===== config.mk =====
export PLATFORM = asap7
export DESIGN_NAME = seq_detector_param_flat
export DESIGN_NICKNAME = d
export VERILOG_FILES = /design/src/rtl/seq_detector_param_if.sv /design/src/rtl/seq_detector_param.sv /design/src/flat_wrapper.sv
export SDC_FILE = /design/constraint.sdc
export NUM_CORES = 1
export LEC_CHECK = 0
export BUFFER_PORTS_ARGS = -buffer_cell BUFx2_ASAP7_75t_R
export CAP_MARGIN = 10
export CORE_ASPECT_RATIO = 0.8
export CORE_MARGIN = 2
export CORE_UTILIZATION = 58
export CORNER = TC
export CTS_CLUSTER_SIZE = 16
export DETAILED_ROUTE_END_ITERATION = 7
export PLACE_DENSITY = 0.9
export RECOVER_POWER = 100
export SLEW_MARGIN = 5
export SYNTH_ARGS = -nofsm -noshare
export SYNTH_HDL_FRONTEND = slang
export SYNTH_SLANG_ARGS = --single-unit

===== constraint.sdc =====
# times in ps, capacitances in fF
create_clock -name clk -period 346 [get_ports clk]
set_input_delay 34.6 -clock clk [delete_from_list [all_inputs] [get_ports clk]]
set_output_delay 34.6 -clock clk [all_outputs]
set_load 2 [all_outputs]

===== src/rtl/seq_detector_param_if.sv =====
// rtl/seq_detector_param_if.sv - serial, config and match-result bundle for seq_detector_param
//
// Purpose: groups the serial input, configuration and match-result signals of
//          seq_detector_param so that they can be passed around as one port.
// Config macro: SEQDET_MASK_EN adds pat_mask (per-bit don't-care mask).
// Signals:
//   si, si_valid                  serial bit and its qualifier
//   cfg_load, pattern, pat_len,
//   overlap_en, pat_mask          configuration capture
//   clear                         synchronous flush
//   detected, match_count,
//   count_sat                     match results
// Modports: master drives stimulus and config; slave is the detector.
interface seq_detector_param_if #(
  parameter int MAX_LEN = 8,
  parameter int LEN_W   = 4,
  parameter int CNT_W   = 8
);
  logic               si;
  logic               si_valid;
  logic               cfg_load;
  logic [MAX_LEN-1:0] pattern;
  logic [LEN_W-1:0]   pat_len;
  logic               overlap_en;
  logic               clear;
`ifdef SEQDET_MASK_EN
  logic [MAX_LEN-1:0] pat_mask;
`endif
  logic               detected;
  logic [CNT_W-1:0]   match_count;
  logic               count_sat;

`ifdef SEQDET_MASK_EN
  modport master (
    output si, si_valid, cfg_load, pattern, pat_len, overlap_en, clear, pat_mask,
    input  detected, match_count, count_sat
  );
  modport slave (
    input  si, si_valid, cfg_load, pattern, pat_len, overlap_en, clear, pat_mask,
    output detected, match_count, count_sat
  );
`else
  modport master (
    output si, si_valid, cfg_load, pattern, pat_len, overlap_en, clear,
    input  detected, match_count, count_sat
  );
  modport slave (
    input  si, si_valid, cfg_load, pattern, pat_len, overlap_en, clear,
    output detected, match_count, count_sat
  );
`endif
endinterface


===== src/rtl/seq_detector_param.sv =====
// rtl/seq_detector_param.sv - runtime-programmable serial sequence detector
//
// Purpose: matches a programmable pattern of 1..MAX_LEN bits on a qualified
//          serial input, with overlapping or non-overlapping matching and a
//          saturating match counter.
// Config macro: SEQDET_MASK_EN enables the per-bit don't-care mask.
// Ports:
//   clk    rising-edge clock
//   rst_n  asynchronous active-low reset
//   bus    seq_detector_param_if.slave (si/si_valid in, config in,
//          detected/match_count/count_sat out)
module seq_detector_param #(
  parameter int MAX_LEN = 8,
  parameter int LEN_W   = 4,
  parameter int CNT_W   = 8
) (
  input  logic                 clk,
  input  logic                 rst_n,
  seq_detector_param_if.slave  bus
);

  logic [MAX_LEN-1:0] hist, hist_d;
  logic [LEN_W-1:0]   fill, fill_d;
  logic [MAX_LEN-1:0] cfg_pattern, cfg_pattern_d;
  logic [LEN_W-1:0]   cfg_len, cfg_len_d;
  logic               cfg_overlap, cfg_overlap_d;
  logic [MAX_LEN-1:0] cfg_mask, cfg_mask_d;
  logic               detected, detected_d;
  logic [CNT_W-1:0]   match_count, match_count_d;
  logic               count_sat, count_sat_d;

  logic [MAX_LEN-1:0] hist_shift;
  logic [LEN_W-1:0]   fill_inc;
  logic [MAX_LEN-1:0] len_mask;
  logic [MAX_LEN-1:0] cmp_mask;
  logic               match;

  // Match is judged on the history as it will be after accepting this sample.
  always_comb begin
    hist_shift = {hist[MAX_LEN-2:0], bus.si};
    fill_inc   = (fill >= LEN_W'(MAX_LEN)) ? LEN_W'(MAX_LEN) : fill + LEN_W'(1);
    len_mask   = '0;
    for (int i = 0; i < MAX_LEN; i++) begin
      len_mask[i] = (LEN_W'(i) < cfg_len);
    end
    cmp_mask = len_mask & ~cfg_mask;
    match    = (cfg_len != '0) && (fill_inc >= cfg_len) &&
               (((hist_shift ^ cfg_pattern) & cmp_mask) == '0);
  end

  always_comb begin
    hist_d        = hist;
    fill_d        = fill;
    cfg_pattern_d = cfg_pattern;
    cfg_len_d     = cfg_len;
    cfg_overlap_d = cfg_overlap;
    cfg_mask_d    = cfg_mask;
    detected_d    = 1'b0;
    match_count_d = match_count;
    if (bus.clear) begin
      hist_d        = '0;
      fill_d        = '0;
      match_count_d = '0;
    end else if (bus.cfg_load) begin
      // Any sample arriving alongside a config load is dropped.
      cfg_pattern_d = bus.pattern;
      cfg_len_d     = (bus.pat_len > LEN_W'(MAX_LEN)) ? LEN_W'(MAX_LEN) : bus.pat_len;
      cfg_overlap_d = bus.overlap_en;
`ifdef SEQDET_MASK_EN
      cfg_mask_d    = bus.pat_mask;
`endif
      hist_d        = '0;
      fill_d        = '0;
    end else if (bus.si_valid) begin
      hist_d = hist_shift;
      fill_d = (match && !cfg_overlap) ? '0 : fill_inc;
      if (match) begin
        detected_d = 1'b1;
        if (match_count != {CNT_W{1'b1}}) begin
          match_count_d = match_count + CNT_W'(1);
        end
      end
    end
    count_sat_d = &match_count_d;
  end

  always_ff @(posedge clk or negedge rst_n) begin
    if (!rst_n) begin
      hist        <= '0;
      fill        <= '0;
      cfg_pattern <= '0;
      cfg_len     <= '0;
      cfg_overlap <= 1'b0;
      cfg_mask    <= '0;
      detected    <= 1'b0;
      match_count <= '0;
      count_sat   <= 1'b0;
    end else begin
      hist        <= hist_d;
      fill        <= fill_d;
      cfg_pattern <= cfg_pattern_d;
      cfg_len     <= cfg_len_d;
      cfg_overlap <= cfg_overlap_d;
      cfg_mask    <= cfg_mask_d;
      detected    <= detected_d;
      match_count <= match_count_d;
      count_sat   <= count_sat_d;
    end
  end

  assign bus.detected    = detected;
  assign bus.match_count = match_count;
  assign bus.count_sat   = count_sat;

endmodule


===== src/flat_wrapper.sv =====
// flat-port wrapper written by rule: the top's interface ports become plain ports
module seq_detector_param_flat 
#(
  parameter int MAX_LEN = 8,
  parameter int LEN_W   = 4,
  parameter int CNT_W   = 8
)
  (clk, rst_n, bus_si, bus_si_valid, bus_cfg_load, bus_pattern, bus_pat_len, bus_overlap_en, bus_clear, bus_detected, bus_match_count, bus_count_sat);
  seq_detector_param_if #(.MAX_LEN(MAX_LEN), .LEN_W(LEN_W), .CNT_W(CNT_W)) bus_i ();
  input  logic clk;
  input  logic rst_n;
  input wire logic [$bits(bus_i.si)-1:0] bus_si;
  input wire logic [$bits(bus_i.si_valid)-1:0] bus_si_valid;
  input wire logic [$bits(bus_i.cfg_load)-1:0] bus_cfg_load;
  input wire logic [$bits(bus_i.pattern)-1:0] bus_pattern;
  input wire logic [$bits(bus_i.pat_len)-1:0] bus_pat_len;
  input wire logic [$bits(bus_i.overlap_en)-1:0] bus_overlap_en;
  input wire logic [$bits(bus_i.clear)-1:0] bus_clear;
  output wire logic [$bits(bus_i.detected)-1:0] bus_detected;
  output wire logic [$bits(bus_i.match_count)-1:0] bus_match_count;
  output wire logic [$bits(bus_i.count_sat)-1:0] bus_count_sat;
  assign bus_i.si = bus_si;
  assign bus_i.si_valid = bus_si_valid;
  assign bus_i.cfg_load = bus_cfg_load;
  assign bus_i.pattern = bus_pattern;
  assign bus_i.pat_len = bus_pat_len;
  assign bus_i.overlap_en = bus_overlap_en;
  assign bus_i.clear = bus_clear;
  assign bus_detected = bus_i.detected;
  assign bus_match_count = bus_i.match_count;
  assign bus_count_sat = bus_i.count_sat;
  seq_detector_param #(.MAX_LEN(MAX_LEN), .LEN_W(LEN_W), .CNT_W(CNT_W)) u_core (.clk(clk), .rst_n(rst_n), .bus(bus_i));
endmodule

==> results.md, run 1 <==
- Clock root cell: BUFx2
- CP startpoint kind: register
- Initial DRC Count: 49
- Post-route cell area: 34.58 um^2
- M3 wire length: 277 um
- M3 Usage GRT: 10.78%
- Largest net degree at the start of global routing: 35
- Worst-path clk slew: 30 ps
- Post-synth ARST share: 100.0%
- Die height: 10.33 um
- FMAX: 2971 MHz
- Antenna Nets Post-Route: 0
- Mapped Avg Cell Area: 0.1497 um^2
- Antenna Cells: 0
- Worst slew pin tran: 143.7 ps
- Post-DP HPWL: 433.4 um
- Final period util: 97.28%
- Power per standard cell area: 6120 nW/um^2
- Max-Cap Viols: 0
- IO Count: 29
- Grt M2 use: 12.88%
- RSZ-0062 raised after global routing: no
- Gpl congestion: 0.5625
- M4 wire length: 65 um
- Setup Viol. Count Final: 0
- Layout Cells excl Fill: 311
- M4 Usage GRT: 1.992%
- Overflow after GRT: 0
- Drt total wl: 572 um
- Seq cells post-synth: 34
- Die X: 11.91 um
- Fin. Hold Viols: 0
- Area of the multi-input gates: 14.00 um^2
- Seq/Total Area, Yosys: 44.38%
- DR DRC count: 0
- Setup Skew: 4.428 ps
- Critical Path RT: 382 ps
- Port bufs: 28
- Die ar.: 123.0 um^2
- Cell variety after synth: 37
- WL M2: 197 um
- Sequential Area: 12.89 um^2
- Fin crit period: 336.6 ps
- Vias per inst: 6.727
- GR Util All Layers: 5.781%
- Total power: 0.2117 mW
- Hold WS: 3.704 ps
- Starting Density: 62.44%
- Slew headroom: 55.10%
- CP Capture Type: register
- Ys flop type: DFFASRHQNx1
- Clock sinks: 34
- Wirelength per Cell: 1.839 um
- Fin nets: 286
- H-tree levels: 2
- Gr busiest metal: M2
- Critical path arrival: 372 ps
- WS Path Type: register to register
- Syn-to-layout area delta: 19.08%
- Fin. max-slew vios: 0
- Drt first pass iters: 4
- Row count: 22
- Max VDD drop: 1.947 mV
- Synth Cell Area: 29.04 um^2
- Worst slack, placed: 13.52 ps
- Ranking of synthesized cells by area: DFFASRHQNx1 44%, AO21x1 4.2%, XOR2x2 3.9%
- Syn. warnings: 1
- Placed Cells: 293
- Setup TNS: 0 ps
- Vias in the first global route: 1,944
- CTS buffer count: 5
- CTS tree: done
- Status: completed
- R2R Setup Slk: 9 ps
- Vias: 2,092
- Core area: 46.51 um^2
- Fillcell total: 232
- Synth area leader: DFFASRHQNx1
- Clock latency on the worst-skew pair: 52 ps
- Dpl cell area: 33.13 um^2
- Synth top cells by count: 34 x DFFASRHQNx1, 22 x INVx1, 14 x AO21x1
- Share of the synthesized area in the top cell type: 44.38%
- # resized after CTS: 0
- Layout cell share with drive strength beyond 1: 34.08%
- Final WS setup: 9.416 ps
- First-pass GRT wire length: 924 um
- Clock Tree Buf Depth: 2
- Worst Hold Class: input port to async pin
- Final Util: 74.36%
- Pleak: 22.85 nW
- Most common cell in the netlist: DFFASRHQNx1
- Worst-path fanout max: 9
- Post-Synthesis Cells: 194
[sequential cells by signal (all words and copies together), names as in the netlist]
signal,flops
u_core.cfg_len,4
u_core.fill,4
u_core.hist,7
u_core.bus.count_sat,1
u_core.bus.match_count,8
u_core.cfg_pattern,8
u_core.bus.detected,1
u_core.cfg_overlap,1
[cells by family after synthesis]
| logic type | synth area share (%) |
|---|---|
| DFF | 44.38 |
| buffers and inverters | 7.279 |
| and+or+nand+nor | 20.88 |
| other | 0.1506 |
| xor gates and xnor gates | 6.627 |
| AOI/OAI and AO/OA | 20.68 |
[placed cells by master (no fill, tap or decap), types with 2 or more instances in the layout]
| cell type | n |
|---|---|
| OR3x1 | 7 |
| NAND2x1 | 7 |
| BUFx3 | 3 |
| AND2x2 | 12 |
| NOR2x1 | 12 |
| OA31x2 | 4 |
| AND4x1 | 4 |
| DFFASRHQNx1 | 34 |
| XOR2x2 | 7 |
| AOI21x1 | 2 |
| INVx1 | 23 |
| AO21x2 | 2 |
| OR4x1 | 7 |
| AO22x1 | 2 |
| TIEHIx1 | 34 |
| OA21x2 | 4 |
| BUFx2 | 44 |
| OAI21x1 | 5 |
| AO32x1 | 4 |
| OAI22x1 | 7 |
| AO21x1 | 14 |
| XNOR2x2 | 5 |
| NOR3x1 | 2 |
| AND3x1 | 7 |
| AND3x2 | 2 |
[per-layer routing]
layer,vias up,part of all wire [%]
M1,779,-
M2,1121,34
M3,159,48
M4,33,11
M5,0,5.6
M6,0,0
M7,-,0
[area by class of cell]
cell class | count | area share (%)
clock buffer | 6 | 1.560
clock inverter | 1 | 0.2108
inverter | 24 | 3.078
multi-input combinational | 125 | 40.47
sequential | 34 | 37.27
tap | 44 | 3.710
tie | 34 | 4.300
timing repair buffer | 43 | 9.401
[critical path, cell delays in order, from the launching register on]
cell and delay [ps]:
DFFASRHQNx1 96, INVx1 27, AO32x1 36, OR4x1 34
AO21x2 36, OR4x1 41, XNOR2x2 30, AND2x2 19
[worst paths after layout]
path / startpoint / end / cells after the start
max: u_core.cfg_len[2] / u_core.bus.match_count[2] / 7
min: rst_n / u_core.cfg_pattern[6] / 1
max reg2reg: u_core.cfg_len[2] / u_core.bus.match_count[2] / 7
min reg2reg: u_core.hist[0] / u_core.hist[1] / 1
max in group asynchronous: rst_n / u_core.cfg_pattern[3] / 1
min in group clk: bus_si / u_core.hist[0] / 2
[report_power, final]
part,internal [mW],total [mW],switching [mW]
sequential,0.0810,0.0893,0.00837
combinational,0.0289,0.0587,0.0297
clock,0.0256,0.0637,0.0381
[repair_timing]
action                                  in CTS  in global routing
endpoints found under the setup margin       0                  2
setup buffers                                0                  1
hold endpoints to repair                    10                  1
hold buffers                                 9                  1
No activity file was read; power rests on OpenSTA's default activity.
==> run 2: changes to the inputs <==
==> constraint.sdc (replaced) <==
# times in ps, capacitances in fF
create_clock -name clk -period 370 [get_ports clk]
set_input_delay 37 -clock clk [delete_from_list [all_inputs] [get_ports clk]]
set_output_delay 37 -clock clk [all_outputs]
set_load 2 [all_outputs]
==> run 2 against run 1 <==
Register-to-register slack better by 11 ps; combinational power fell by 12%; final area decreased by 1.4%; non-clock buffer count fell by 5; maximum frequency down 3.7%; sequential share of layout area rose by 0.53 points; worst setup slack improved by 11 ps; sequential power shrank 5.5%; critical path depth is the same; clock skew is 1.2 ps higher; critical path type unchanged; total power fell by 7.5%; die area is the same; critical endpoint unchanged.
==> results.md, run 2 (same netlist as run 1, synthesis figures left out) <==
- Row count: 22 (unchanged)
- Clock root cell: BUFx2
- Drt total wl: 570 um (-0.35%)
- Critical path arrival: 385 ps (+12 ps)
- Hold Crit Endpoint: u_core.cfg_pattern[5]
- Most frequent cells in the layout: 42 x BUFx2, 34 x DFFASRHQNx1, 34 x TIEHIx1
- Reg-to-Reg Start: u_core.fill[0]
- Critical Path RT: 405 ps (+24 ps)
- # resized after CTS: 0 (unchanged)
- Slowest-stage cell, CP: DFFASRHQNx1
- CTS tree: done
- Max-Cap Viols: 0 (unchanged)
- Fin. Hold Viols: 0 (unchanged)
- Biggest regs: u_core.bus.match_count (8), u_core.cfg_pattern (8), u_core.hist (7)
- Drt first pass iters: 2 (-2)
- R2R Setup Slk: 21 ps (+11 ps)
- IO Count: 29 (unchanged)
- Fin nets: 281 (-1.7%)
- Worst Hold Class: input port to register
- Vias in the first global route: 1,807 (-7.0%)
- Die X: 11.91 um (unchanged)
- GR Util All Layers: 5.623% (-0.16 points)
- Crit-path max cell delay: 91 ps (-5 ps)
- Fin. max-slew vios: 0 (unchanged)
- CP Capture Type: register
- Final period util: 94.45% (-2.8 points)
- Syn-to-layout area delta: 17.42%
- Status: completed
- Wirelength per Cell: 1.863 um (+1.3%)
- Worst Hold Launch: bus_pattern[5]
- Layout cell share with drive strength beyond 1: 32.44% (-1.6 points)
- CP Cell Sequence: OA31x2 > OA21x2 > OR4x1 > AO21x1 > OR4x1 > XNOR2x2 > AND2x2
- Seq pwr share: 43.1% (+0.9 points)
- Initial DRC Count: 143 (+190%)
- Clock Tree Buf Depth: 2 (unchanged)
- First-pass GRT wire length: 901 um (-2.5%)
- Crit. Startpoint: u_core.fill[0]
- Post-DP HPWL: 427.9 um (-1.3%)
- CP startpoint kind: register
- Worst-path fanout max: 8 (-1)
- FMAX: 2862 MHz (-3.7%)
- Largest net degree at the start of global routing: 35 (unchanged)
- H-tree levels: 2 (unchanged)
- Total power: 0.1957 mW (-7.5%)
- FF-to-FF path depth: 7 (unchanged)
- Commonest non-fill, non-tap cell in the layout: BUFx2
- Fin crit period: 349.4 ps (+12.87 ps)
- Worst slack, placed: 35.05 ps (+21.53 ps)
- Setup Viol. Count Final: 0 (unchanged)
- Worst reg2reg endpoint: u_core.bus.match_count[2]
- NetSw: 0.07075 mW (-7.1%)
- Hold depth: 2
- Worst slew pin tran: 144.6 ps (+0.9518 ps)
- Most used cell, CP: OR4x1
- Setup Skew: 5.595 ps (+1.166 ps)
- Comb power frac: 26.4% (-1.3 points)
- Power per standard cell area: 5740 nW/um^2 (-6.2%)
- Die height: 10.33 um (unchanged)
- Starting Density: 62.44% (unchanged)
- Setup TNS: 0 ps (unchanged)
- Antenna Nets Post-Route: 0 (unchanged)
- WS Path Type: register to register
- Max VDD drop: 2.000 mV (+2.7%)
- Clock sinks: 34 (unchanged)
- Final WS setup: 20.55 ps (+11.13 ps)
- Internal power: 0.1250 mW (-7.7%)
- CTS buffer count: 5 (unchanged)
- Vias: 2,121 (+1.4%)
- Clock latency on the worst-skew pair: 52 ps (about the same)
- Clock power share: 30.4% (+0.3 points)
- Pleak: 22.01 nW (-3.6%)
- DR DRC count: 0 (unchanged)
- Die ar.: 123.0 um^2 (unchanged)
- Port bufs: 28 (unchanged)
- RSZ-0062 raised after global routing: no
- Overflow after GRT: 0 (unchanged)
- Antenna Cells: 0 (unchanged)
- Worst-path clk slew: 32 ps (+2 ps)
- Core area: 46.51 um^2 (unchanged)
- Hold WS: 2.601 ps (-1.104 ps)
- CTS hold repair buffers: 1 (-8)
- Setup Buffers After CTS: 0 (unchanged)
- Gpl congestion: 0.5499 (-2.2%)
- Sw frac: 36.14% (+0.15 points)
- Slew headroom: 54.80% (-0.30 points)
- Vias per inst: 6.931 (+3.0%)
-- run 2: layout make-up --
class,instances,area (um^2)
multi-input combinational,125,13.98
sequential,34,12.89
fill,249,12.41
timing repair buffer,38,2.785
tie,34,1.487
tap,44,1.283
inverter,24,1.064
clock buffer,6,0.5395
clock inverter,1,0.07290
-- run 2: through the flow --
step                      instance area (um^2)  utilization [%]  std cells
after floorplan                          30.49                -        227
after global placement                   32.86            70.66        290
after detailed placement                 32.86            70.66        290
after CTS                                33.55            72.13        298
after global routing                     34.10            73.32        306
final                                    34.10            73.32        306
-- run 2: worst max path at each step --
stage	to	slack, ps
2_1_floorplan	u_core.bus.count_sat	50
3_3_place_gp	u_core.bus.match_count[2]	40
3_5_place_dp	u_core.bus.match_count[2]	35
4_1_cts	u_core.bus.match_count[2]	30
5_1_grt	u_core.bus.match_count[2]	14
6_report	u_core.bus.match_count[2]	21
-- run 2: critical path, delay by kind of cell, from the launching register on --
family           cells  cell delay (ps)
XOR/XNOR             1               30
AO/OA/AOI/OAI        3              108
AND/OR/NAND/NOR      3              104
flip-flops           1               91
-- run 2: power groups by stage --
| stage | registers [mW] | logic [mW] | clock network, mW |
|---|---|---|---|
| after floorplan | 0.0825 | 0.0456 | 0 |
| after global placement | 0.0865 | 0.0489 | 0 |
| after global routing | 0.0849 | 0.0539 | 0.0626 |
| final | 0.0844 | 0.0518 | 0.0596 |
| after CTS | 0.0844 | 0.0500 | 0.0593 |
| after detailed placement | 0.0867 | 0.0495 | 0 |
-- run 2: layer usage --
metal	vias to the layer above	routed length (um)	track usage [%]
M1	769	-	-
M2	1141	183	13.44
M3	183	278	10.17
M4	28	84	1.992
M5	0	23	1.970
M6	0	0	0
M7	-	0	0
==> run 3: changes to the inputs <==
--- a/config.mk
+++ b/config.mk
@@ -8,13 +8,14 @@
 export BUFFER_PORTS_ARGS = -buffer_cell BUFx2_ASAP7_75t_R
 export CAP_MARGIN = 10
 export CORE_ASPECT_RATIO = 0.8
-export CORE_MARGIN = 2
+export CORE_MARGIN = 0.5
 export CORE_UTILIZATION = 58
 export CORNER = TC
 export CTS_CLUSTER_SIZE = 16
 export DETAILED_ROUTE_END_ITERATION = 7
 export PLACE_DENSITY = 0.9
 export RECOVER_POWER = 100
+export SKIP_CTS_REPAIR_TIMING = 1
 export SLEW_MARGIN = 5
 export SYNTH_ARGS = -nofsm -noshare
 export SYNTH_HDL_FRONTEND = slang
==> run 3 against run 2 <==
First-iteration DRC count decreased by 62%; sequential share of layout area fell by 0.29 points; maximum frequency is 1.2% higher; wire length decreased by 13%; worst hold slack lost 1.3 ps; register-to-register slack improved by 4 ps; total power up 8.2%; non-clock buffer count is 1 lower; final cell count increased by 0.65%; sequential cell count is the same.
==> results.md, run 3 (same netlist as run 1, synthesis figures left out) <==
- Status: completed
- Overflow after GRT: 0 (unchanged)
- Power per standard cell area: 6161 nW/um^2 (+7.3%)
- Final period util: 93.32% (-1.1 points)
- Setup Viol. Count Final: 0 (unchanged)
- Wirelength per Cell: 1.610 um (-14%)
- Critical Path RT: 406 ps (about the same)
- FMAX: 2896 MHz (+1.2%)
- Worst-path fanout max: 8 (unchanged)
- Final WS setup: 24.73 ps (+4.184 ps)
- M4 wire length: 58 um (-31%)
- Worst slack, placed: 38.72 ps (+3.670 ps)
- Final Util: 70.67% (-2.6 points)
- Layout cell share with drive strength beyond 1: 32.44% (unchanged)
- CTS tree: done
- Slew headroom: 54.82% (about the same)
- WL M2: 183 um (unchanged)
- Worst Hold Launch: bus_pattern[1]
- Fin crit period: 345.3 ps (-4.184 ps)
- Max VDD drop: 2.160 mV (+8.0%)
- H-tree levels: 2 (unchanged)
- Die ar.: 65.31 um^2 (-47%)
- Vias in the first global route: 1,789 (-1.0%)
- Fin nets: 280 (-0.36%)
- Clock sinks: 34 (unchanged)
- Worst reg2reg endpoint: u_core.bus.match_count[2]
- Drt first pass iters: 3 (+1)
- WS Path Type: register to register
- RSZ-0062 raised after global routing: no
- Clock root cell: BUFx2
- Worst Hold Class: input port to register
- CP startpoint kind: register
- Vias: 2,037 (-4.0%)
- Row count: 23 (+4.5%)
- Biggest regs: u_core.bus.match_count (8), u_core.cfg_pattern (8), u_core.hist (7)
- Fin. max-slew vios: 0 (unchanged)
- Most frequent cells in the layout: 41 x BUFx2, 34 x DFFASRHQNx1, 34 x TIEHIx1
- Antenna Nets Post-Route: 0 (unchanged)
- Port bufs: 28 (unchanged)
- Worst slew pin tran: 144.6 ps (-0.04149 ps)
- First-pass GRT wire length: 806 um (-11%)
- Max-Cap Viols: 0 (unchanged)
- Hold Crit Endpoint: u_core.cfg_pattern[1]
- Hold depth: 2 (unchanged)
- Clock latency on the worst-skew pair: 52 ps (about the same)
- Syn-to-layout area delta: 18.32%
- Hold WS: 1.330 ps (-1.271 ps)
- Die height: 7.329 um (-29%)
- Fin. Hold Viols: 0 (unchanged)
- Total power: 0.2117 mW (+8.2%)
- Initial DRC Count: 55 (-62%)
- Critical path arrival: 381 ps (-4 ps)
- CP Capture Type: register
- Gpl congestion: 0.5409 (-1.6%)
- Commonest non-fill, non-tap cell in the layout: BUFx2
- Antenna Cells: 0 (unchanged)
- Post-DP HPWL: 374.3 um (-13%)
- R2R Setup Slk: 25 ps (+4 ps)
- GR Util All Layers: 10.08% (+4.5 points)
- Reg-to-Reg Start: u_core.fill[0]
- Setup TNS: 0 ps (unchanged)
- Largest net degree at the start of global routing: 35 (unchanged)
- Pleak: 22.35 nW (+1.5%)
- Fillcell total: 229 (-8.0%)
- Core area: 48.62 um^2 (+4.5%)
- Clock Tree Buf Depth: 2 (unchanged)
- Starting Density: 59.73% (-2.7 points)
- Die X: 8.911 um (-25%)
- CTS buffer count: 5 (unchanged)
- Vias per inst: 6.614 (-4.6%)
- M3 wire length: 237 um (-15%)
- Setup Skew: 4.597 ps (-0.9979 ps)
- Drt total wl: 496 um (-13%)
- Worst-path clk slew: 31 ps (about the same)
- IO Count: 29 (unchanged)
- DR DRC count: 0 (unchanged)
- FF-to-FF path depth: 7 (unchanged)
==> run 3: where the power goes <==
group / internal, mW / switching (mW)
registers: 0.0757 / 0.00862
clock network: 0.0407 / 0.0354
logic: 0.0252 / 0.0260
total: 0.142 / 0.0701
==> run 3: worst max path at each step <==
stage | start | to | slack (ps)
after floorplan | u_core.fill[3] | u_core.bus.count_sat | 50
after global placement | u_core.cfg_len[1] | u_core.bus.match_count[2] | 42
after detailed placement | u_core.cfg_len[1] | u_core.bus.match_count[2] | 39
after CTS | u_core.cfg_len[1] | u_core.bus.match_count[2] | 32
after global routing | u_core.fill[0] | u_core.bus.match_count[2] | 17
final | u_core.fill[0] | u_core.bus.match_count[2] | 25
==> run 3: final cells by class <==
cell class / instances / area [um^2] / area share (%)
Inverter: 24 / 1.064 / 3.097
Sequential cell: 34 / 12.89 / 37.51
Clock buffer: 8 / 0.8894 / 2.588
Tie cell: 34 / 1.487 / 4.328
Tap cell: 46 / 1.341 / 3.903
Multi-Input combinational cell: 125 / 13.98 / 40.69
Timing Repair Buffer: 37 / 2.712 / 7.891
==> run 3: layer usage <==
layer | share of wire [%] | vias up | global-route usage, %
M1 | - | 768 | -
M2 | 37 | 1086 | 25.80
M3 | 48 | 156 | 18.88
M4 | 12 | 27 | 2.373
M5 | 3.4 | 0 | 2.722
M6 | 0 | 0 | 0
M7 | 0 | - | 0
==> run 3: per-stage QoR <==
step	area [um^2]	std cells
6_report	34.37	308
3_3_place_gp	32.92	292
5_1_grt	34.37	308
3_5_place_dp	32.92	292
4_1_cts	33.81	300
2_1_floorplan	30.49	227
==> run 3: worst max-delay path: stages, from the launching register on <==
cell,delay (ps)
DFFASRHQNx1,91
OR2x2,36
AO32x1,33
OR4x1,34
AO21x1,41
OR4x1,45
XNOR2x2,29
AND2x2,19
